File: config.mk
export PLATFORM = asap7
export DESIGN_NAME = regfile_access_ctrl_flat
export DESIGN_NICKNAME = d
export VERILOG_FILES = /design/src/rtl/regfile_access_ctrl_pkg.sv /design/src/rtl/regfile_access_ctrl_if.sv /design/src/rtl/regfile_access_ctrl_wb_fifo.sv /design/src/rtl/regfile_access_ctrl.sv /design/src/flat_wrapper.sv
export SDC_FILE = /design/constraint.sdc
export NUM_CORES = 1
export LEC_CHECK = 0
export BUFFER_PORTS_ARGS = -buffer_cell BUFx2_ASAP7_75t_R
export CAP_MARGIN = 20
export CORE_MARGIN = 1
export CORE_UTILIZATION = 50
export CORNER = BC
export CTS_CLUSTER_SIZE = 12
export DETAILED_ROUTE_END_ITERATION = 8
export PLACE_DENSITY_LB_ADDON = 0.05
export SYNTH_ARGS = -nofsm -noshare
export SYNTH_HDL_FRONTEND = slang
export SYNTH_SLANG_ARGS = --single-unit
File: constraint.sdc
# times in ps, capacitances in fF
create_clock -name clk -period 560 [get_ports clk]
set_input_delay 28 -clock clk [delete_from_list [all_inputs] [get_ports clk]]
set_output_delay 28 -clock clk [all_outputs]
set_load 5 [all_outputs]
File: src/rtl/regfile_access_ctrl_pkg.sv
// ---------------------------------------------------------------------------
// regfile_access_ctrl_pkg
// Shared types and widths for the register-file access controller slice.
//   state_t     : controller FSM encoding (IDLE / READ / WRITE)
//   REG_ADDR_W  : register address width (32 registers)
//   DATA_W      : register data width
//   wb_entry_t  : one buffered writeback {destination register, data}
//   is_r0()     : true when an address names the hard-wired zero register
// ---------------------------------------------------------------------------
package regfile_access_ctrl_pkg;

    localparam int REG_ADDR_W = 5;
    localparam int DATA_W     = 32;

    typedef logic [REG_ADDR_W-1:0] reg_addr_t;
    typedef logic [DATA_W-1:0]     data_t;

    typedef enum logic [1:0] {
        IDLE  = 2'b00,
        READ  = 2'b01,
        WRITE = 2'b10
    } state_t;

    typedef struct packed {
        reg_addr_t rd;
        data_t     data;
    } wb_entry_t;

    function automatic logic is_r0(input reg_addr_t addr);
        return addr == '0;
    endfunction

endpackage

File: src/rtl/regfile_access_ctrl_if.sv
// ---------------------------------------------------------------------------
// regfile_access_ctrl_if
// Bundles the three buses around the access controller:
//   decode read port : rd_req, rd_rs1, rd_rs2 -> rd_ack, rd_data1, rd_data2
//   writeback port   : wb_valid, wb_rd, wb_data -> wb_ready
//   register file    : rf_rsrc1, rf_rsrc2, rf_rdst, rf_in, rf_read -> rf_out1, rf_out2
// Modports:
//   slave  : the controller's view (receives decode/writeback, drives the register file)
//   master : the surrounding pipeline and register file view
// ---------------------------------------------------------------------------
interface regfile_access_ctrl_if
    import regfile_access_ctrl_pkg::*;
();

    logic      rd_req;
    reg_addr_t rd_rs1;
    reg_addr_t rd_rs2;
    logic      rd_ack;
    data_t     rd_data1;
    data_t     rd_data2;

    logic      wb_valid;
    reg_addr_t wb_rd;
    data_t     wb_data;
    logic      wb_ready;

    reg_addr_t rf_rsrc1;
    reg_addr_t rf_rsrc2;
    reg_addr_t rf_rdst;
    data_t     rf_in;
    logic      rf_read;
    data_t     rf_out1;
    data_t     rf_out2;

    modport slave (
        input  rd_req, rd_rs1, rd_rs2,
        output rd_ack, rd_data1, rd_data2,
        input  wb_valid, wb_rd, wb_data,
        output wb_ready,
        output rf_rsrc1, rf_rsrc2, rf_rdst, rf_in, rf_read,
        input  rf_out1, rf_out2
    );

    modport master (
        output rd_req, rd_rs1, rd_rs2,
        input  rd_ack, rd_data1, rd_data2,
        output wb_valid, wb_rd, wb_data,
        input  wb_ready,
        input  rf_rsrc1, rf_rsrc2, rf_rdst, rf_in, rf_read,
        output rf_out1, rf_out2
    );

endinterface

File: src/rtl/regfile_access_ctrl_wb_fifo.sv
// ---------------------------------------------------------------------------
// regfile_access_ctrl_wb_fifo
// Small circular buffer of pending writebacks. Besides the usual head/push/pop
// view it exposes every slot and a per-slot valid mask so the controller can
// forward pending write data to operand reads.
// Ports:
//   clk, reset_n         : clock, asynchronous active-low reset (clears all entries)
//   push, push_entry     : enqueue one {rd, data}; ignored when full
//   pop                  : drop the head entry; ignored when empty
//   full, empty          : occupancy flags derived from the registered count
//   head, head_ptr       : oldest entry and its slot index
//   valid                : one bit per slot, set while the slot holds a pending write
//   ent_rd, ent_data     : raw slot contents, indexed by slot
// ---------------------------------------------------------------------------
module regfile_access_ctrl_wb_fifo
    import regfile_access_ctrl_pkg::*;
#(
    parameter  int DEPTH = 2,
    localparam int PTR_W = $clog2(DEPTH)
) (
    input  logic                                clk,
    input  logic                                reset_n,
    input  logic                                push,
    input  wb_entry_t                           push_entry,
    input  logic                                pop,
    output logic                                full,
    output logic                                empty,
    output wb_entry_t                           head,
    output logic [PTR_W-1:0]                    head_ptr,
    output logic [DEPTH-1:0]                    valid,
    output logic [DEPTH-1:0][REG_ADDR_W-1:0]    ent_rd,
    output logic [DEPTH-1:0][DATA_W-1:0]        ent_data
);

    localparam int CNT_W = PTR_W + 1;

    logic [PTR_W-1:0] wr_ptr;
    logic [PTR_W-1:0] rd_ptr;
    logic [CNT_W-1:0] count;
    logic             do_push;
    logic             do_pop;

    assign full     = (count == CNT_W'(DEPTH));
    assign empty    = (count == '0);
    assign do_push  = push && !full;
    assign do_pop   = pop && !empty;
    assign head_ptr = rd_ptr;
    assign head     = '{rd: ent_rd[rd_ptr], data: ent_data[rd_ptr]};

    // Slot storage and pointers. DEPTH is a power of two, so the pointers
    // wrap naturally. Push and pop can never hit the same slot in one cycle
    // (push needs !full, pop needs !empty), so the valid updates don't collide.
    always_ff @(posedge clk or negedge reset_n) begin
        if (!reset_n) begin
            wr_ptr   <= '0;
            rd_ptr   <= '0;
            valid    <= '0;
            ent_rd   <= '0;
            ent_data <= '0;
        end else begin
            if (do_pop) begin
                valid[rd_ptr] <= 1'b0;
                rd_ptr        <= rd_ptr + 1'b1;
            end
            if (do_push) begin
                ent_rd[wr_ptr]   <= push_entry.rd;
                ent_data[wr_ptr] <= push_entry.data;
                valid[wr_ptr]    <= 1'b1;
                wr_ptr           <= wr_ptr + 1'b1;
            end
        end
    end

    // Occupancy count; a simultaneous push and pop leaves it unchanged.
    always_ff @(posedge clk or negedge reset_n) begin
        if (!reset_n) begin
            count <= '0;
        end else begin
            case ({do_push, do_pop})
                2'b10:   count <= count + 1'b1;
                2'b01:   count <= count - 1'b1;
                default: count <= count;
            endcase
        end
    end

endmodule

File: src/rtl/regfile_access_ctrl.sv
// ---------------------------------------------------------------------------
// regfile_access_ctrl
// Initiator-side controller for a 32 x 32b register file that has a single
// read/write select. Operand reads from decode and result writes from
// writeback share that port: writebacks are buffered in a small FIFO and
// drained one per WRITE cycle, reads take one READ cycle, and pending FIFO
// data is forwarded to reads so decode never sees a stale operand.
// Parameters:
//   WB_DEPTH : writeback FIFO entries (power of two, >= 2)
//   ZERO_R0  : 1 = r0 reads as zero and writes to r0 are discarded
// Ports:
//   clk      : clock, rising edge
//   reset_n  : asynchronous active-low reset
//   bus      : slave view of regfile_access_ctrl_if (decode, writeback and
//              register-file signals)
// ---------------------------------------------------------------------------
module regfile_access_ctrl
    import regfile_access_ctrl_pkg::*;
#(
    parameter int WB_DEPTH = 2,
    parameter bit ZERO_R0  = 1'b1
) (
    input  logic                  clk,
    input  logic                  reset_n,
    regfile_access_ctrl_if.slave  bus
);

    localparam int PTR_W = $clog2(WB_DEPTH);

    state_t state;
    state_t next_state;

    logic                                  fifo_push;
    logic                                  fifo_pop;
    logic                                  fifo_full;
    logic                                  fifo_empty;
    wb_entry_t                             push_entry;
    wb_entry_t                             head_entry;
    logic [PTR_W-1:0]                      head_ptr;
    logic [WB_DEPTH-1:0]                   ent_valid;
    logic [WB_DEPTH-1:0][REG_ADDR_W-1:0]   ent_rd;
    logic [WB_DEPTH-1:0][DATA_W-1:0]       ent_data;

    logic             rd_req_live;
    data_t            fwd_data1;
    data_t            fwd_data2;
    logic [PTR_W-1:0] slot;

    // A write to r0 still completes its handshake but never reaches the FIFO.
    assign bus.wb_ready = !fifo_full;
    assign fifo_push    = bus.wb_valid && !fifo_full && !(ZERO_R0 && is_r0(bus.wb_rd));
    assign push_entry   = '{rd: bus.wb_rd, data: bus.wb_data};
    assign fifo_pop     = (state == WRITE);

    // Decode still holds rd_req during the rd_ack cycle; that request has
    // already been served, so it must not start a second READ.
    assign rd_req_live  = bus.rd_req && !bus.rd_ack;

    regfile_access_ctrl_wb_fifo #(
        .DEPTH (WB_DEPTH)
    ) u_wb_fifo (
        .clk        (clk),
        .reset_n    (reset_n),
        .push       (fifo_push),
        .push_entry (push_entry),
        .pop        (fifo_pop),
        .full       (fifo_full),
        .empty      (fifo_empty),
        .head       (head_entry),
        .head_ptr   (head_ptr),
        .valid      (ent_valid),
        .ent_rd     (ent_rd),
        .ent_data   (ent_data)
    );

    // State register.
    always_ff @(posedge clk or negedge reset_n) begin
        if (!reset_n) begin
            state <= IDLE;
        end else begin
            state <= next_state;
        end
    end

    // Next-state decision. A full FIFO always wins so a held read waits at
    // most WB_DEPTH writes; otherwise reads take priority over draining.
    always_comb begin
        next_state = state;
        case (state)
            IDLE: begin
                if (fifo_full) begin
                    next_state = WRITE;
                end else if (rd_req_live) begin
                    next_state = READ;
                end else if (!fifo_empty) begin
                    next_state = WRITE;
                end
            end
            READ:    next_state = IDLE;
            WRITE:   next_state = IDLE;
            default: next_state = IDLE;
        endcase
    end

    // Operand forwarding. Slots are walked oldest to youngest starting at the
    // head, so the last match is the youngest pending write to that register.
    always_comb begin
        fwd_data1 = bus.rf_out1;
        fwd_data2 = bus.rf_out2;
        slot      = '0;
        for (int i = 0; i < WB_DEPTH; i++) begin
            slot = head_ptr + PTR_W'(i);
            if (ent_valid[slot] && (ent_rd[slot] == bus.rf_rsrc1)) begin
                fwd_data1 = ent_data[slot];
            end
            if (ent_valid[slot] && (ent_rd[slot] == bus.rf_rsrc2)) begin
                fwd_data2 = ent_data[slot];
            end
        end
        if (ZERO_R0 && is_r0(bus.rf_rsrc1)) begin
            fwd_data1 = '0;
        end
        if (ZERO_R0 && is_r0(bus.rf_rsrc2)) begin
            fwd_data2 = '0;
        end
    end

    // Read side: latch the operand addresses when entering READ, capture the
    // forwarded data at the end of READ and acknowledge in the following cycle.
    always_ff @(posedge clk or negedge reset_n) begin
        if (!reset_n) begin
            bus.rf_rsrc1 <= '0;
            bus.rf_rsrc2 <= '0;
            bus.rd_ack   <= 1'b0;
            bus.rd_data1 <= '0;
            bus.rd_data2 <= '0;
        end else begin
            bus.rd_ack <= (state == READ);
            if ((state == IDLE) && (next_state == READ)) begin
                bus.rf_rsrc1 <= bus.rd_rs1;
                bus.rf_rsrc2 <= bus.rd_rs2;
            end
            if (state == READ) begin
                bus.rd_data1 <= fwd_data1;
                bus.rd_data2 <= fwd_data2;
            end
        end
    end

    // Write side: the select and write address/data are all registered so they
    // are stable for the whole WRITE cycle. The FIFO head cannot change while
    // in IDLE, so sampling it on the way into WRITE is safe.
    always_ff @(posedge clk or negedge reset_n) begin
        if (!reset_n) begin
            bus.rf_read <= 1'b1;
            bus.rf_rdst <= '0;
            bus.rf_in   <= '0;
        end else begin
            bus.rf_read <= (next_state != WRITE);
            if ((state == IDLE) && (next_state == WRITE)) begin
                bus.rf_rdst <= head_entry.rd;
                bus.rf_in   <= head_entry.data;
            end
        end
    end

endmodule

File: src/flat_wrapper.sv
// flat-port wrapper written by rule: the top's interface ports become plain ports
module regfile_access_ctrl_flat import regfile_access_ctrl_pkg::*;
#(
    parameter int WB_DEPTH = 2,
    parameter bit ZERO_R0  = 1'b1
)
  (clk, reset_n, bus_rd_req, bus_rd_rs1, bus_rd_rs2, bus_rd_ack, bus_rd_data1, bus_rd_data2, bus_wb_valid, bus_wb_rd, bus_wb_data, bus_wb_ready, bus_rf_rsrc1, bus_rf_rsrc2, bus_rf_rdst, bus_rf_in, bus_rf_read, bus_rf_out1, bus_rf_out2);
  regfile_access_ctrl_if bus_i ();
  input  logic clk;
  input  logic reset_n;
  input wire logic [$bits(bus_i.rd_req)-1:0] bus_rd_req;
  input wire logic [$bits(bus_i.rd_rs1)-1:0] bus_rd_rs1;
  input wire logic [$bits(bus_i.rd_rs2)-1:0] bus_rd_rs2;
  output wire logic [$bits(bus_i.rd_ack)-1:0] bus_rd_ack;
  output wire logic [$bits(bus_i.rd_data1)-1:0] bus_rd_data1;
  output wire logic [$bits(bus_i.rd_data2)-1:0] bus_rd_data2;
  input wire logic [$bits(bus_i.wb_valid)-1:0] bus_wb_valid;
  input wire logic [$bits(bus_i.wb_rd)-1:0] bus_wb_rd;
  input wire logic [$bits(bus_i.wb_data)-1:0] bus_wb_data;
  output wire logic [$bits(bus_i.wb_ready)-1:0] bus_wb_ready;
  output wire logic [$bits(bus_i.rf_rsrc1)-1:0] bus_rf_rsrc1;
  output wire logic [$bits(bus_i.rf_rsrc2)-1:0] bus_rf_rsrc2;
  output wire logic [$bits(bus_i.rf_rdst)-1:0] bus_rf_rdst;
  output wire logic [$bits(bus_i.rf_in)-1:0] bus_rf_in;
  output wire logic [$bits(bus_i.rf_read)-1:0] bus_rf_read;
  input wire logic [$bits(bus_i.rf_out1)-1:0] bus_rf_out1;
  input wire logic [$bits(bus_i.rf_out2)-1:0] bus_rf_out2;
  assign bus_i.rd_req = bus_rd_req;
  assign bus_i.rd_rs1 = bus_rd_rs1;
  assign bus_i.rd_rs2 = bus_rd_rs2;
  assign bus_rd_ack = bus_i.rd_ack;
  assign bus_rd_data1 = bus_i.rd_data1;
  assign bus_rd_data2 = bus_i.rd_data2;
  assign bus_i.wb_valid = bus_wb_valid;
  assign bus_i.wb_rd = bus_wb_rd;
  assign bus_i.wb_data = bus_wb_data;
  assign bus_wb_ready = bus_i.wb_ready;
  assign bus_rf_rsrc1 = bus_i.rf_rsrc1;
  assign bus_rf_rsrc2 = bus_i.rf_rsrc2;
  assign bus_rf_rdst = bus_i.rf_rdst;
  assign bus_rf_in = bus_i.rf_in;
  assign bus_rf_read = bus_i.rf_read;
  assign bus_i.rf_out1 = bus_rf_out1;
  assign bus_i.rf_out2 = bus_rf_out2;
  regfile_access_ctrl #(.WB_DEPTH(WB_DEPTH), .ZERO_R0(ZERO_R0)) u_core (.clk(clk), .reset_n(reset_n), .bus(bus_i));
endmodule
==> report_table.html, run 1 <==
<table>
<tr><th>Metric</th><th>Value</th></tr>
<tr><th colspan="2">Pwr</th></tr>
<tr><td>Switching power as a share of total power</td><td>0.435</td></tr>
<tr><td>Power share of the sequential group</td><td>0.286</td></tr>
<tr><td>IR Drop Worst-Case VDD</td><td>between 5 and 6 mV</td></tr>
<tr><td>Portion of total power attributed to combinational logic</td><td>0.611</td></tr>
<tr><td>Switching component of the power</td><td>between 1500 and 2000 uW</td></tr>
<tr><td>Standby leakage power</td><td>0.0975 uW</td></tr>
<tr><td>Proportion of power drawn by the clock network</td><td>0.102</td></tr>
<tr><td>Total power per unit cell area</td><td>around 19000 mW/mm^2</td></tr>
<tr><td>Power consumption</td><td>3900 uW</td></tr>
<tr><td>Cell-internal power</td><td>around 2200 uW</td></tr>
<tr><th colspan="2">Synth</th></tr>
<tr><td>Cell Area, Synth</td><td>~160 sq um</td></tr>
<tr><td>Post-synth top flop</td><td>DFFASRHQNx1_ASAP7_75t_R</td></tr>
<tr><td>Share of async-settable or async-resettable flops after synthesis</td><td>1.00</td></tr>
<tr><td>Post-Synthesis Cells</td><td>1211</td></tr>
<tr><td>Area fraction in compound gates after synthesis</td><td>0.262</td></tr>
<tr><td>Flop and latch count out of synthesis</td><td>195</td></tr>
<tr><td>Total of warnings raised by yosys</td><td>1</td></tr>
<tr><td>Mean cell area of the mapped netlist</td><td>between 0.1 and 0.15 sq um</td></tr>
<tr><td>Largest cells by area after synthesis</td><td>DFFASRHQNx1_ASAP7_75t_R 45%, AO21x1_ASAP7_75t_R 10%, NAND2x1_ASAP7_75t_R 5.8%</td></tr>
<tr><td>Most frequent cell after synthesis</td><td>DFFASRHQNx1_ASAP7_75t_R</td></tr>
<tr><td>Number of unique standard cell types used by synthesis</td><td>34</td></tr>
<tr><td>Proportion of netlist area held by the largest area contributor</td><td>0.452</td></tr>
<tr><td>Sequential share of the synthesized area</td><td>0.452</td></tr>
<tr><td>Parity-gate share of the synthesized area counting xor and xnor cells</td><td>0.0232</td></tr>
<tr><td>Synth cell count leaders</td><td>195 x DFFASRHQNx1_ASAP7_75t_R, 193 x AO21x1_ASAP7_75t_R, 191 x INVx1_ASAP7_75t_R, 109 x NAND2x1_ASAP7_75t_R, 96 x AND2x2_ASAP7_75t_R</td></tr>
<tr><td>Dominant combinational cell family by area after synthesis</td><td>compound AO/OA/AOI/OAI gates</td></tr>
<tr><td>Basic-gate share of the synthesized area counting and, or, nand and nor cells</td><td>0.166</td></tr>
<tr><td>Top cell type by total area after synthesis</td><td>DFFASRHQNx1_ASAP7_75t_R</td></tr>
<tr><td>Area share of fa/ha/maj cells after synthesis</td><td>0</td></tr>
<tr><th colspan="2">Global route</th></tr>
<tr><td>Vias in the first global route</td><td>12203</td></tr>
<tr><td>Remaining global-route overflow</td><td>0</td></tr>
<tr><td>GRT Total Usage</td><td>0.123</td></tr>
<tr><td>Global-route wire length before repair</td><td>about 6.3 mm</td></tr>
<tr><td>Maximum number of pins on one net before global-route repair</td><td>~120</td></tr>
<tr><th colspan="2">Layout</th></tr>
<tr><td>Area growth syn-to-layout</td><td>24.9%</td></tr>
<tr><td>Final Util</td><td>0.636</td></tr>
<tr><td>Share of post-route cells with drive strength above 1</td><td>0.393</td></tr>
<tr><td># diodes</td><td>0</td></tr>
<tr><td>Layout net count</td><td>between 1500 and 2000</td></tr>
<tr><th colspan="2">Drt</th></tr>
<tr><td>Routed Antenna Nets</td><td>0</td></tr>
<tr><td>First-iteration detailed-routing DRC count</td><td>between 200 and 300</td></tr>
<tr><td>Sum of routed wire length over all layers</td><td>4.12 mm</td></tr>
<tr><td>DRC viols</td><td>0</td></tr>
<tr><td>Vias per inst</td><td>around 7.0</td></tr>
<tr><td>DRT Pass-1 Iters</td><td>5</td></tr>
<tr><td>Total via count after detailed routing</td><td>around 13000</td></tr>
<tr><td>Routed WL per cell</td><td>about 2.2 um</td></tr>
<tr><th colspan="2">Worst hold path</th></tr>
<tr><td>Type of the worst min-delay path</td><td>in2async</td></tr>
<tr><th colspan="2">Setup path</th></tr>
<tr><td>Crit path max fanout</td><td>between 100 and 150</td></tr>
<tr><td>Start point of the critical path</td><td>u_core.u_wb_fifo.head_ptr</td></tr>
<tr><td>Cell with the biggest individual delay on the critical path</td><td>AND4x2_ASAP7_75t_R</td></tr>
<tr><td>Startpoint-to-endpoint class of the critical path</td><td>reg2reg</td></tr>
<tr><td>Crit path arrival time</td><td>478 ps</td></tr>
<tr><td>Launching element type of the critical path</td><td>flop</td></tr>
<tr><td>Worst Setup End Kind</td><td>flop</td></tr>
<tr><td>CP cell instances</td><td>BUFx6f, AND2x2, AO21x1, XNOR2x2, AND4x2, NAND2x2, AO21x1, AO222x2</td></tr>
<tr><td>Kind of cell with the highest combined delay on the critical path</td><td>simple AND/OR/NAND/NOR gates</td></tr>
<tr><td>Highest cell delay on the worst timing path</td><td>between 60 and 70 ps</td></tr>
<tr><td>Cell repeated most along the worst path</td><td>AO21x1_ASAP7_75t_R</td></tr>
<tr><td>Startpoint of the worst register-to-register path</td><td>u_core.u_wb_fifo.head_ptr</td></tr>
<tr><td>Count of buffering cells on the critical path with inverters included</td><td>1</td></tr>
<tr><td>Required time at the worst-slack endpoint</td><td>slightly above 600 ps</td></tr>
<tr><th colspan="2">STA</th></tr>
<tr><td>Transition time of the tightest slew-check pin</td><td>between 200 and 300 ps</td></tr>
<tr><td>Finish-stage setup viols</td><td>0</td></tr>
<tr><td>Clock Skew</td><td>6.09 ps</td></tr>
<tr><td>Shortest clock period the worst path allows after layout</td><td>421 ps</td></tr>
<tr><td>Slew margin rel.</td><td>0.0692</td></tr>
<tr><td>Hold Vio Cnt, Final</td><td>2</td></tr>
<tr><td>Max-slew violations</td><td>0</td></tr>
<tr><td>Min Hold Slack</td><td>-1.91 ps</td></tr>
<tr><td>Fin Setup TNS</td><td>0 ps</td></tr>
<tr><td>Unrepaired setup endpoints after global routing</td><td>false</td></tr>
<tr><td>Max Clock Freq</td><td>between 2000 and 2500 MHz</td></tr>
<tr><td>Portion of the clock cycle consumed by the worst path in the final layout</td><td>0.752</td></tr>
<tr><th colspan="2">Clock tree</th></tr>
<tr><td>CTS HTree Levels</td><td>4</td></tr>
<tr><td>TritonCTS clock tree</td><td>done</td></tr>
<tr><td>Inserted Clock Buffers</td><td>17</td></tr>
<tr><td>Post-cts sizing count</td><td>0</td></tr>
<tr><td>Clock tree root driver cell</td><td>BUFx4_ASAP7_75t_R</td></tr>
<tr><td>CTS clock-pin slew for the worst setup and hold paths</td><td>14 ps</td></tr>
<tr><td>Later-pin clock latency in the skew report</td><td>approximately 66 ps</td></tr>
<tr><td>TritonCTS Sinks</td><td>between 150 and 200</td></tr>
<tr><td>Hold-fix buffers at CTS</td><td>~180</td></tr>
<tr><td>Postcts setup bufs</td><td>0</td></tr>
<tr><td>Clock Path Buffers</td><td>2</td></tr>
<tr><th colspan="2">Floorplan</th></tr>
<tr><td>Row Count</td><td>between 60 and 70</td></tr>
<tr><td>Die extent in y</td><td>20.1 um</td></tr>
<tr><td>Count of pins on the block boundary</td><td>approximately 230</td></tr>
<tr><td>Die area</td><td>404 sq um</td></tr>
<tr><td>Chip width</td><td>~20 um</td></tr>
<tr><td>Effective utilization at floorplan</td><td>0.509</td></tr>
<tr><td>Core Area</td><td>around 320 sq um</td></tr>
<tr><th colspan="2">Job</th></tr>
<tr><td>Max-cap violations</td><td>0</td></tr>
<tr><th colspan="2">Placement</th></tr>
<tr><td>Final weighted congestion in routability-driven placement</td><td>roughly 0.55</td></tr>
<tr><td>HPWL after detailed placement</td><td>2.65 mm</td></tr>
<tr><td>Input/output buffers</td><td>about 230</td></tr>
<tr><th colspan="2">Status</th></tr>
<tr><td>Run status</td><td>complete, but fails checks</td></tr>
<tr><td>Violations in the final reports</td><td>negative hold slack</td></tr>
</table>
[sequential cells by signal, summed over array words and instances, names as in the netlist]
name	cells
u_core.u_wb_fifo.ent_data	64
u_core.bus.rd_data1	32
u_core.bus.rd_data2	32
u_core.bus.rf_in	32
u_core.u_wb_fifo.ent_rd	10
u_core.bus.rf_rdst	5
u_core.bus.rf_rsrc1	5
u_core.bus.rf_rsrc2	5
u_core.state	2
u_core.u_wb_fifo.count	2
u_core.u_wb_fifo.valid	2
u_core.bus.rd_ack	1
u_core.bus.rf_read	1
u_core.u_wb_fifo.head_ptr	1
u_core.u_wb_fifo.wr_ptr	1
[final timing paths]
check                                                      to  slack (ps)  depth (start not counted)
min in group clk                u_core.u_wb_fifo.ent_data[11]           1                          4
worst max-delay path                  u_core.bus.rd_data1[23]         139                          8
worst min register to register        u_core.bus.rd_data2[19]          39                          1
worst min-delay path                  u_core.bus.rd_data1[30]          -2                          2
max in group asynchronous                  u_core.bus.rf_read         412                          3
worst max register to register        u_core.bus.rd_data1[23]         139                          8
[power by group through the flow]
| stage | Clock, uW | Sequential (uW) | Combinational, uW |
|---|---|---|---|
| final | 399 | 1120 | 2380 |
| after global routing | 414 | 1130 | 2480 |
| after CTS | 402 | 1120 | 2370 |
| after detailed placement | 0 | 1130 | 2310 |
| after global placement | 0 | 1130 | 2300 |
| after floorplan | 0 | 1090 | 2000 |
[cell families (layout without fill, tap and decap cells)]
family	Yosys count	in the layout
xor gates and xnor gates	23	23
DFF	195	195
and+or+nand+nor	306	306
other	1	195
buffers and inverters	280	639
AOI/OAI and AO/OA	406	406
[worst reg2reg max path: cells and delay by family (launching register included)]
family / cells / stage delay, ps
xor+xnor: 1 / 25
flops: 1 / 51
buf+inv: 1 / 38
compound gates: 3 / 98
simple gates: 3 / 202
[per-stage QoR]
step / area (sq um) / std cells / setup slack (ps)
after floorplan: 172 / 1405 / 312
after global placement: 186 / 1686 / 170
after detailed placement: 186 / 1686 / 165
after CTS: 204 / 1895 / 160
after global routing: 204 / 1896 / 140
final: 204 / 1896 / 139
[routing by layer]
metal | GRT usage | routed length (um)
M4 | 0.0238 | 433
M5 | 0.0328 | 153
M2 | 0.292 | 1540
M7 | 0 | 0
M6 | 0 | 0
M3 | 0.252 | 1990
[cell usage in the layout, fill, tap and decap left out, drive strengths merged, types with 3 or more instances in the layout]
cell	count
BUF	437
NAND2	110
OAI22	32
AND3	70
INV	200
NOR2	18
OA211	36
AND4	3
AO21	195
AND2	96
AO222	13
TIEHI	195
AOI21	33
XNOR2	23
AO221	19
OA21	74
DFFASRHQN	195
[final cells by class]
class | count | area (sq um)
clock inverters | 10 | 1.34
inverters | 192 | 8.44
clock buffers | 21 | 3.76
fillers | 1829 | 117
tie cells | 195 | 8.53
multi-input cells | 735 | 73.9
flip-flops and latches | 195 | 73.9
repair buffers | 416 | 30.7
well taps | 132 | 3.85
(Power assumes the default switching activity.)
==> run 2: changes to the inputs <==
--- a/config.mk
+++ b/config.mk
@@ -5,6 +5,7 @@
 export SDC_FILE = /design/constraint.sdc
 export NUM_CORES = 1
 export LEC_CHECK = 0
+export ABC_AREA = 1
 export BUFFER_PORTS_ARGS = -buffer_cell BUFx2_ASAP7_75t_R
 export CAP_MARGIN = 20
 export CORE_MARGIN = 1
==> constraint.sdc (replaced) <==
# times in ps, capacitances in fF
create_clock -name clk -period 345 [get_ports clk]
set_input_delay 17.25 -clock clk [delete_from_list [all_inputs] [get_ports clk]]
set_output_delay 17.25 -clock clk [all_outputs]
set_load 5 [all_outputs]
==> run 2 against run 1 <==
The flow now finishes without violations; worst setup slack got worse by 120 ps; synthesized cell count rose by 16%; sequential share of layout area fell by 6.4 points; sequential power rose by 65%; clock skew fell by 0.59 ps; highest routed layer unchanged; die area rose by 15%; critical endpoint is now u_core.bus.rd_data2[26].
==> report_table.html, run 2 <==
<table>
<tr><th>Metric</th><th>Value</th></tr>
<tr><th colspan="2">Setup path</th></tr>
<tr><td>R2R setup slack</td><td>17 ps (-122 ps)</td></tr>
<tr><td>Crit path max fanout</td><td>53 (-55%)</td></tr>
<tr><td>Crit path arrival time</td><td>378 ps (-100 ps)</td></tr>
<tr><td>Launching element type of the critical path</td><td>flop</td></tr>
<tr><td>Startpoint-to-endpoint class of the critical path</td><td>reg2reg</td></tr>
<tr><td>Required time at the worst-slack endpoint</td><td>395 ps (-221 ps)</td></tr>
<tr><td>Worst Setup End Kind</td><td>flop</td></tr>
<tr><th colspan="2">Synth</th></tr>
<tr><td>Dominant combinational cell family by area after synthesis</td><td>compound AO/OA/AOI/OAI gates</td></tr>
<tr><td>Flop and latch count out of synthesis</td><td>195 (unchanged)</td></tr>
<tr><td>Basic-gate share of the synthesized area counting and, or, nand and nor cells</td><td>0.192 (+0.0260)</td></tr>
<tr><td>Cell Area, Synth</td><td>190 sq um (+16%)</td></tr>
<tr><td>Share of async-settable or async-resettable flops after synthesis</td><td>1.00 (unchanged)</td></tr>
<tr><td>Largest cells by area after synthesis</td><td>DFFASRHQNx1_ASAP7_75t_R 39%, OAI21x1_ASAP7_75t_R 13%, AO21x1_ASAP7_75t_R 10%</td></tr>
<tr><td>Total of warnings raised by yosys</td><td>1 (unchanged)</td></tr>
<tr><td>Proportion of netlist area held by the largest area contributor</td><td>0.388 (-0.0635)</td></tr>
<tr><td>Sequential share of the synthesized area</td><td>0.388 (-0.0635)</td></tr>
<tr><td>Mean cell area of the mapped netlist</td><td>0.136 sq um (+0.52%)</td></tr>
<tr><td>Post-Synthesis Cells</td><td>1402 (+16%)</td></tr>
<tr><td>Synth cell count leaders</td><td>220 x AO21x1_ASAP7_75t_R, 219 x OAI21x1_ASAP7_75t_R, 196 x INVx1_ASAP7_75t_R, 195 x DFFASRHQNx1_ASAP7_75t_R, 137 x NOR2x1_ASAP7_75t_R</td></tr>
<tr><td>Post-synth top flop</td><td>DFFASRHQNx1_ASAP7_75t_R</td></tr>
<tr><td>Parity-gate share of the synthesized area counting xor and xnor cells</td><td>0.0119 (-0.0113)</td></tr>
<tr><td>Number of unique standard cell types used by synthesis</td><td>33 (-2.9%)</td></tr>
<tr><td>Area share of fa/ha/maj cells after synthesis</td><td>0 (unchanged)</td></tr>
<tr><td>Most frequent cell after synthesis</td><td>AO21x1_ASAP7_75t_R</td></tr>
<tr><td>Area fraction in compound gates after synthesis</td><td>0.301 (+0.0388)</td></tr>
<tr><td>Top cell type by total area after synthesis</td><td>DFFASRHQNx1_ASAP7_75t_R</td></tr>
<tr><th colspan="2">Layout</th></tr>
<tr><td>Fill cell count</td><td>2107 (+15%)</td></tr>
<tr><td>Share of post-route cells with drive strength above 1</td><td>0.378 (-0.0145)</td></tr>
<tr><td>Area growth syn-to-layout</td><td>30.4%</td></tr>
<tr><td># diodes</td><td>0 (unchanged)</td></tr>
<tr><td>Number of flip-flops in the largest register</td><td>64 (unchanged)</td></tr>
<tr><td>Final Util</td><td>0.666 (+0.0300)</td></tr>
<tr><td>Register cell area after layout</td><td>73.9 sq um (unchanged)</td></tr>
<tr><td>Layout net count</td><td>2301 (+23%)</td></tr>
<tr><td>Most frequent cells in the layout</td><td>635 x BUFx2_ASAP7_75t_R, 220 x AO21x1_ASAP7_75t_R, 219 x OAI21x1_ASAP7_75t_R</td></tr>
<tr><td>Most common cell after layout, fill and taps aside</td><td>BUFx2_ASAP7_75t_R</td></tr>
<tr><td>Register bank with the most flops</td><td>u_core.u_wb_fifo.ent_data</td></tr>
<tr><td>Multi-input gate area in the final layout</td><td>96.3 sq um (+30%)</td></tr>
<tr><th colspan="2">Clock tree</th></tr>
<tr><td>Later-pin clock latency in the skew report</td><td>67 ps (about the same)</td></tr>
<tr><td>CTS clock-pin slew for the worst setup and hold paths</td><td>16 ps (+2 ps)</td></tr>
<tr><td>TritonCTS clock tree</td><td>done</td></tr>
<tr><td>Post-cts sizing count</td><td>0 (unchanged)</td></tr>
<tr><td>TritonCTS Sinks</td><td>195 (unchanged)</td></tr>
<tr><td>Clock Path Buffers</td><td>2 (unchanged)</td></tr>
<tr><td>Inserted Clock Buffers</td><td>17 (unchanged)</td></tr>
<tr><td>CTS HTree Levels</td><td>4 (unchanged)</td></tr>
<tr><td>Clock tree root driver cell</td><td>BUFx4_ASAP7_75t_R</td></tr>
<tr><th colspan="2">Pwr</th></tr>
<tr><td>Power consumption</td><td>7570 uW (+94%)</td></tr>
<tr><td>Standby leakage power</td><td>0.120 uW (+23%)</td></tr>
<tr><td>Total power per unit cell area</td><td>30500 mW/mm^2 (+60%)</td></tr>
<tr><td>IR Drop Worst-Case VDD</td><td>9.62 mV (+74%)</td></tr>
<tr><th colspan="2">Global route</th></tr>
<tr><td>Maximum number of pins on one net before global-route repair</td><td>65 (-45%)</td></tr>
<tr><td>Vias in the first global route</td><td>14773 (+21%)</td></tr>
<tr><td>Remaining global-route overflow</td><td>0 (unchanged)</td></tr>
<tr><td>Global-route wire length before repair</td><td>7.78 mm (+23%)</td></tr>
<tr><td>GRT Total Usage</td><td>0.134 (+0.0117)</td></tr>
<tr><th colspan="2">Placement</th></tr>
<tr><td>HPWL after detailed placement</td><td>3.43 mm (+30%)</td></tr>
<tr><td>Input/output buffers</td><td>228 (unchanged)</td></tr>
<tr><td>Final weighted congestion in routability-driven placement</td><td>0.579 (+6.0%)</td></tr>
<tr><td>Worst-case setup slack after placement</td><td>27.9 ps (-137 ps)</td></tr>
<tr><th colspan="2">Floorplan</th></tr>
<tr><td>Count of pins on the block boundary</td><td>229 (unchanged)</td></tr>
<tr><td>Die area</td><td>463 sq um (+15%)</td></tr>
<tr><td>Chip width</td><td>21.5 um (+7.1%)</td></tr>
<tr><td>Core Area</td><td>373 sq um (+16%)</td></tr>
<tr><td>Effective utilization at floorplan</td><td>0.511 (+0.00184)</td></tr>
<tr><td>Row Count</td><td>71 (+7.6%)</td></tr>
<tr><td>Die extent in y</td><td>21.5 um (+7.1%)</td></tr>
<tr><th colspan="2">STA</th></tr>
<tr><td>Clock Skew</td><td>5.51 ps (-0.586 ps)</td></tr>
<tr><td>Fin Setup TNS</td><td>0 ps (unchanged)</td></tr>
<tr><td>Portion of the clock cycle consumed by the worst path in the final layout</td><td>0.950 (+0.198)</td></tr>
<tr><td>Max-slew violations</td><td>0 (unchanged)</td></tr>
<tr><td>Transition time of the tightest slew-check pin</td><td>185 ps (-113 ps)</td></tr>
<tr><td>Finish-stage setup viols</td><td>0 (unchanged)</td></tr>
<tr><td>Min Hold Slack</td><td>2.39 ps (+4.31 ps)</td></tr>
<tr><td>Hold Vio Cnt, Final</td><td>0 (-2)</td></tr>
<tr><td>PnR worst setup slack</td><td>17.3 ps (-122 ps)</td></tr>
<tr><td>Unrepaired setup endpoints after global routing</td><td>false</td></tr>
<tr><td>Slew margin rel.</td><td>0.422 (+0.353)</td></tr>
<tr><td>Shortest clock period the worst path allows after layout</td><td>328 ps (-93.5 ps)</td></tr>
<tr><td>Max Clock Freq</td><td>3050 MHz (+29%)</td></tr>
<tr><th colspan="2">Drt</th></tr>
<tr><td>Total via count after detailed routing</td><td>15702 (+19%)</td></tr>
<tr><td>DRT Pass-1 Iters</td><td>4 (-1)</td></tr>
<tr><td>Routed Antenna Nets</td><td>0 (unchanged)</td></tr>
<tr><td>Vias per inst</td><td>6.71 (-3.9%)</td></tr>
<tr><td>Sum of routed wire length over all layers</td><td>5.10 mm (+24%)</td></tr>
<tr><td>DRC viols</td><td>0 (unchanged)</td></tr>
<tr><td>Routed WL per cell</td><td>2.18 um (+0.30%)</td></tr>
<tr><td>First-iteration detailed-routing DRC count</td><td>233 (-6.8%)</td></tr>
<tr><th colspan="2">Status</th></tr>
<tr><td>Run status</td><td>completed</td></tr>
<tr><th colspan="2">Job</th></tr>
<tr><td>Max-cap violations</td><td>0 (unchanged)</td></tr>
<tr><th colspan="2">Worst hold path</th></tr>
<tr><td>Type of the worst min-delay path</td><td>in2reg</td></tr>
</table>
-- run 2: worst max-delay path, cell delays in order, from the launching register on --
cell and delay [ps]:
DFFASRHQNx1_ASAP7_75t_R 60, BUFx6f_ASAP7_75t_R 31, OR2x2_ASAP7_75t_R 24, NAND2x1_ASAP7_75t_R 13, XOR2x2_ASAP7_75t_R 26, NOR2x2_ASAP7_75t_R 31, INVx4_ASAP7_75t_R 44, OAI21x1_ASAP7_75t_R 26
AOI21x1_ASAP7_75t_R 13, OAI21x1_ASAP7_75t_R 11
-- run 2: layer usage --
metal / GRT usage / vias to the layer above / share of wire / wire (um)
M7: 0 / - / 0 / 0
M6: 0 / 0 / 0 / 0
M5: 0.0365 / 0 / 0.037 / 187
M4: 0.0267 / 180 / 0.094 / 480
M3: 0.292 / 968 / 0.52 / 2660
M2: 0.298 / 8646 / 0.35 / 1770
M1: - / 5908 / - / -
-- run 2: path summary, 6_finish.rpt --
check,from,endpoint,cells after the start
setup reg to reg,u_core.u_wb_fifo.head_ptr,u_core.bus.rd_data2[26],9
hold / removal,bus_rf_out1[21],u_core.bus.rd_data1[21],7
min in group asynchronous,reset_n,u_core.bus.rf_in[24],5
setup / recovery,u_core.u_wb_fifo.head_ptr,u_core.bus.rd_data2[26],9
max in group asynchronous,reset_n,u_core.bus.rf_in[7],5
hold reg to reg,u_core.bus.rd_data1[13],u_core.bus.rd_data1[13],2
-- run 2: cell families after synthesis --
group                     count (synthesis)
AOI/OAI and AO/OA                       547
and+or+nand+nor                         341
buffers and inverters                   304
xor gates and xnor gates                 14
DFF                                     195
other                                     1
-- run 2: timing repair --
item / CTS / global route
hold buffers: 387 / 21
setup buffers: 0 / 0
hold endpoints to repair: 197 / 21
-- run 2: power by group --
part / internal [uW] / leakage, uW / switching, uW / total (uW)
Combinational: 1840 / 0.0930 / 3170 / 5020
Sequential: 1480 / 0.0224 / 374 / 1850
Clock: 369 / 0.00474 / 337 / 707
-- run 2: through the flow --
step           cells  area, sq um
3_5_place_dp    1901          213
5_1_grt         2341          248
3_3_place_gp    1901          213
6_report        2341          248
2_1_floorplan   1596          199
4_1_cts         2320          247
-- run 2: final cells by class --
cell class | count | area share
inverter | 200 | 0.0360
tie | 195 | 0.0344
clock inverter | 10 | 0.00423
sequential | 195 | 0.298
tap | 142 | 0.0167
timing repair buffer | 675 | 0.205
multi-input combinational | 902 | 0.388
clock buffer | 22 | 0.0176
==> run 3: changes to the inputs <==
--- a/config.mk
+++ b/config.mk
@@ -5,7 +5,6 @@
 export SDC_FILE = /design/constraint.sdc
 export NUM_CORES = 1
 export LEC_CHECK = 0
-export ABC_AREA = 1
 export BUFFER_PORTS_ARGS = -buffer_cell BUFx2_ASAP7_75t_R
 export CAP_MARGIN = 20
 export CORE_MARGIN = 1
==> run 3 against run 2 <==
First-iteration DRC count rose by 21%; non-clock buffer count decreased by 99; sequential cell count did not move; via count decreased by 11%; clock skew increased by 0.77 ps.
==> report_table.html, run 3 (same netlist as run 1, synthesis figures left out) <==
<table>
<tr><th>Metric</th><th>Value</th></tr>
<tr><th colspan="2">Drt</th></tr>
<tr><td>WL M2</td><td>1.48 mm (-17%)</td></tr>
<tr><td>Routed Antenna Nets</td><td>0 (unchanged)</td></tr>
<tr><td>Routed WL per cell</td><td>2.08 um (-4.6%)</td></tr>
<tr><td>M3 wire len</td><td>2.19 mm (-18%)</td></tr>
<tr><td>Sum of routed wire length over all layers</td><td>4.27 mm (-16%)</td></tr>
<tr><td>First-iteration detailed-routing DRC count</td><td>282 (+21%)</td></tr>
<tr><td>DRT Pass-1 Iters</td><td>3 (-1)</td></tr>
<tr><td>DRC viols</td><td>0 (unchanged)</td></tr>
<tr><td>Total via count after detailed routing</td><td>14041 (-11%)</td></tr>
<tr><td>Top layer used by detailed routing</td><td>M5</td></tr>
<tr><td>Wire length on M4</td><td>461 um (-4.0%)</td></tr>
<tr><td>Vias per inst</td><td>6.83 (+1.8%)</td></tr>
<tr><th colspan="2">STA</th></tr>
<tr><td>Hold Vio Cnt, Final</td><td>0 (unchanged)</td></tr>
<tr><td>Unrepaired setup endpoints after global routing</td><td>false</td></tr>
<tr><td>PnR worst setup slack</td><td>0.650 ps (-16.7 ps)</td></tr>
<tr><td>Max-slew violations</td><td>0 (unchanged)</td></tr>
<tr><td>Transition time of the tightest slew-check pin</td><td>201 ps (+15.6 ps)</td></tr>
<tr><td>Slew margin rel.</td><td>0.373 (-0.0489)</td></tr>
<tr><td>Fin Setup TNS</td><td>0 ps (unchanged)</td></tr>
<tr><td>Shortest clock period the worst path allows after layout</td><td>344 ps (+16.7 ps)</td></tr>
<tr><td>Portion of the clock cycle consumed by the worst path in the final layout</td><td>0.998 (+0.0483)</td></tr>
<tr><td>Max Clock Freq</td><td>2900 MHz (-4.8%)</td></tr>
<tr><td>Clock Skew</td><td>6.28 ps (+0.772 ps)</td></tr>
<tr><td>Finish-stage setup viols</td><td>0 (unchanged)</td></tr>
<tr><th colspan="2">Global route</th></tr>
<tr><td>GRT Total Usage</td><td>0.128 (-0.00612)</td></tr>
<tr><td>Remaining global-route overflow</td><td>0 (unchanged)</td></tr>
<tr><td>Vias in the first global route</td><td>12906 (-13%)</td></tr>
<tr><td>Maximum number of pins on one net before global-route repair</td><td>69 (+6.2%)</td></tr>
<tr><td>Global-route wire length before repair</td><td>6.65 mm (-15%)</td></tr>
<tr><th colspan="2">Setup path</th></tr>
<tr><td>Count of buffering cells on the critical path with inverters included</td><td>2 (unchanged)</td></tr>
<tr><td>Crit path arrival time</td><td>392 ps (+14 ps)</td></tr>
<tr><td>R2R setup slack</td><td>0.7 ps (-17 ps)</td></tr>
<tr><td>Capture point of the worst reg-to-reg path</td><td>u_core.bus.rd_data2[15]</td></tr>
<tr><td>Number of cells on the worst reg-to-reg path</td><td>8 (-1)</td></tr>
<tr><td>Startpoint of the worst register-to-register path</td><td>u_core.u_wb_fifo.head_ptr</td></tr>
<tr><td>Launching element type of the critical path</td><td>flop</td></tr>
<tr><td>Crit path max fanout</td><td>64 (+21%)</td></tr>
<tr><td>Kind of cell with the highest combined delay on the critical path</td><td>compound AO/OA/AOI/OAI gates</td></tr>
<tr><td>Worst Setup End Kind</td><td>flop</td></tr>
<tr><td>Cell with the biggest individual delay on the critical path</td><td>DFFASRHQNx1_ASAP7_75t_R</td></tr>
<tr><td>CP cell instances</td><td>BUFx3, NAND2x1, OA21x2, XNOR2x2, OR5x2, BUFx6f, OA211x2, OAI22x1</td></tr>
<tr><td>Startpoint-to-endpoint class of the critical path</td><td>reg2reg</td></tr>
<tr><td>Required time at the worst-slack endpoint</td><td>392 ps (-3 ps)</td></tr>
<tr><td>Highest cell delay on the worst timing path</td><td>63 ps (+3 ps)</td></tr>
<tr><th colspan="2">Layout</th></tr>
<tr><td>Final Util</td><td>0.674 (+0.00758)</td></tr>
<tr><td>Most common cell after layout, fill and taps aside</td><td>BUFx2_ASAP7_75t_R</td></tr>
<tr><td>Number of flip-flops in the largest register</td><td>64 (unchanged)</td></tr>
<tr><td>Layout net count</td><td>2027 (-12%)</td></tr>
<tr><td>Area growth syn-to-layout</td><td>32.3%</td></tr>
<tr><td>Most frequent cells in the layout</td><td>550 x BUFx2_ASAP7_75t_R, 195 x DFFASRHQNx1_ASAP7_75t_R, 195 x TIEHIx1_ASAP7_75t_R</td></tr>
<tr><td># diodes</td><td>0 (unchanged)</td></tr>
<tr><td>Post-route design area</td><td>217 sq um (-13%)</td></tr>
<tr><td>Share of post-route cells with drive strength above 1</td><td>0.444 (+0.0653)</td></tr>
<tr><td>Final std cells w/o fill</td><td>2057 (-12%)</td></tr>
<tr><td>Register bank with the most flops</td><td>u_core.u_wb_fifo.ent_data</td></tr>
<tr><th colspan="2">Job</th></tr>
<tr><td>Max-cap violations</td><td>0 (unchanged)</td></tr>
<tr><th colspan="2">Clock tree</th></tr>
<tr><td>Clock Path Buffers</td><td>2 (unchanged)</td></tr>
<tr><td>Post-cts sizing count</td><td>0 (unchanged)</td></tr>
<tr><td>Later-pin clock latency in the skew report</td><td>66 ps (about the same)</td></tr>
<tr><td>CTS clock-pin slew for the worst setup and hold paths</td><td>18 ps (+2 ps)</td></tr>
<tr><td>TritonCTS clock tree</td><td>done</td></tr>
<tr><td>TritonCTS Sinks</td><td>195 (unchanged)</td></tr>
<tr><td>Inserted Clock Buffers</td><td>17 (unchanged)</td></tr>
<tr><td>CTS HTree Levels</td><td>4 (unchanged)</td></tr>
<tr><td>Clock tree root driver cell</td><td>BUFx4_ASAP7_75t_R</td></tr>
<tr><th colspan="2">Pwr</th></tr>
<tr><td>Proportion of power drawn by the clock network</td><td>0.105 (+0.012)</td></tr>
<tr><td>Standby leakage power</td><td>0.106 uW (-12%)</td></tr>
<tr><td>Switching component of the power</td><td>2800 uW (-28%)</td></tr>
<tr><td>Portion of total power attributed to combinational logic</td><td>0.616 (-0.046)</td></tr>
<tr><td>Cell-internal power</td><td>3700 uW (+0.38%)</td></tr>
<tr><td>IR Drop Worst-Case VDD</td><td>7.31 mV (-24%)</td></tr>
<tr><td>Switching power as a share of total power</td><td>0.430 (-0.0823)</td></tr>
<tr><td>Total power per unit cell area</td><td>30000 mW/mm^2 (-1.5%)</td></tr>
<tr><td>Power share of the sequential group</td><td>0.278 (+0.034)</td></tr>
<tr><th colspan="2">Floorplan</th></tr>
<tr><td>Effective utilization at floorplan</td><td>0.509 (-0.00184)</td></tr>
<tr><td>Row Count</td><td>66 (-7.0%)</td></tr>
<tr><td>Count of pins on the block boundary</td><td>229 (unchanged)</td></tr>
<tr><td>Die area</td><td>404 sq um (-13%)</td></tr>
<tr><td>Core Area</td><td>321 sq um (-14%)</td></tr>
<tr><td>Die extent in y</td><td>20.1 um (-6.6%)</td></tr>
<tr><td>Chip width</td><td>20.1 um (-6.6%)</td></tr>
<tr><th colspan="2">Worst hold path</th></tr>
<tr><td>Number of cells on the worst hold path</td><td>2 (-5)</td></tr>
<tr><td>Hold Crit Endpoint</td><td>u_core.state[0]</td></tr>
<tr><td>Startpoint of the lowest-slack hold path</td><td>bus_rd_req</td></tr>
<tr><td>Type of the worst min-delay path</td><td>in2reg</td></tr>
<tr><th colspan="2">Placement</th></tr>
<tr><td>Worst-case setup slack after placement</td><td>24.2 ps (-3.77 ps)</td></tr>
<tr><td>Cell area after placement</td><td>188 sq um (-12%)</td></tr>
<tr><td>Input/output buffers</td><td>228 (unchanged)</td></tr>
<tr><td>Final weighted congestion in routability-driven placement</td><td>0.554 (-4.4%)</td></tr>
<tr><td>Placed instance count</td><td>1704 (-10%)</td></tr>
<tr><td>HPWL after detailed placement</td><td>2.78 mm (-19%)</td></tr>
<tr><th colspan="2">Status</th></tr>
<tr><td>Run status</td><td>completed</td></tr>
</table>
==> run 3: area by class of cell <==
type	instances	area, sq um
clock buffers	23	4.27
well taps	132	3.85
fillers	1832	105
inverters	192	8.44
repair buffers	576	42.8
clock inverters	9	0.816
tie cells	195	8.53
multi-input cells	735	73.9
flip-flops and latches	195	73.9
==> run 3: worst max-delay path by stage <==
stage | from | to | depth (start not counted) | slack, ps
after floorplan | u_core.u_wb_fifo.head_ptr | u_core.bus.rd_data2[21] | 10 | 97
after global placement | u_core.u_wb_fifo.head_ptr | u_core.bus.rd_data2[18] | 8 | 29
after detailed placement | u_core.u_wb_fifo.head_ptr | u_core.bus.rd_data2[18] | 8 | 24
after CTS | u_core.u_wb_fifo.head_ptr | u_core.bus.rd_data2[18] | 8 | 20
after global routing | u_core.u_wb_fifo.head_ptr | u_core.bus.rd_data2[13] | 8 | 4
final | u_core.u_wb_fifo.head_ptr | u_core.bus.rd_data2[15] | 8 | 0.7
==> run 3: power groups by stage <==
stage / Sequential, uW / Clock [uW] / Combinational [uW]
6_report: 1810 / 686 / 4010
3_3_place_gp: 1830 / 0 / 3760
5_1_grt: 1840 / 712 / 4160
4_1_cts: 1810 / 689 / 3990
2_1_floorplan: 1770 / 0 / 3240
3_5_place_dp: 1830 / 0 / 3780
==> run 3: metrics by stage <==
| stage | total power, uW | hold WS (ps) |
|---|---|---|
| global route | 6710 | 0.0927 |
| detailed placement | 5610 | 32.1 |
| finish | 6500 | 0.358 |
| floorplan | 5010 | -8.54 |
| CTS | 6490 | 0.0558 |
| global placement | 5590 | 31.9 |
==> run 3: metal layers <==
metal  up-vias  global-route usage
M4         155              0.0316
M1        5208                   -
M6           0                   0
M3         973               0.276
M7           -                   0
M5           0              0.0304
M2        7705               0.288
==> run 3: what timing repair did <==
| item | CTS | global route |
|---|---|---|
| setup buffers | 0 | 0 |
| hold endpoints to repair | 196 | 1 |
| hold buffers | 320 | 1 |
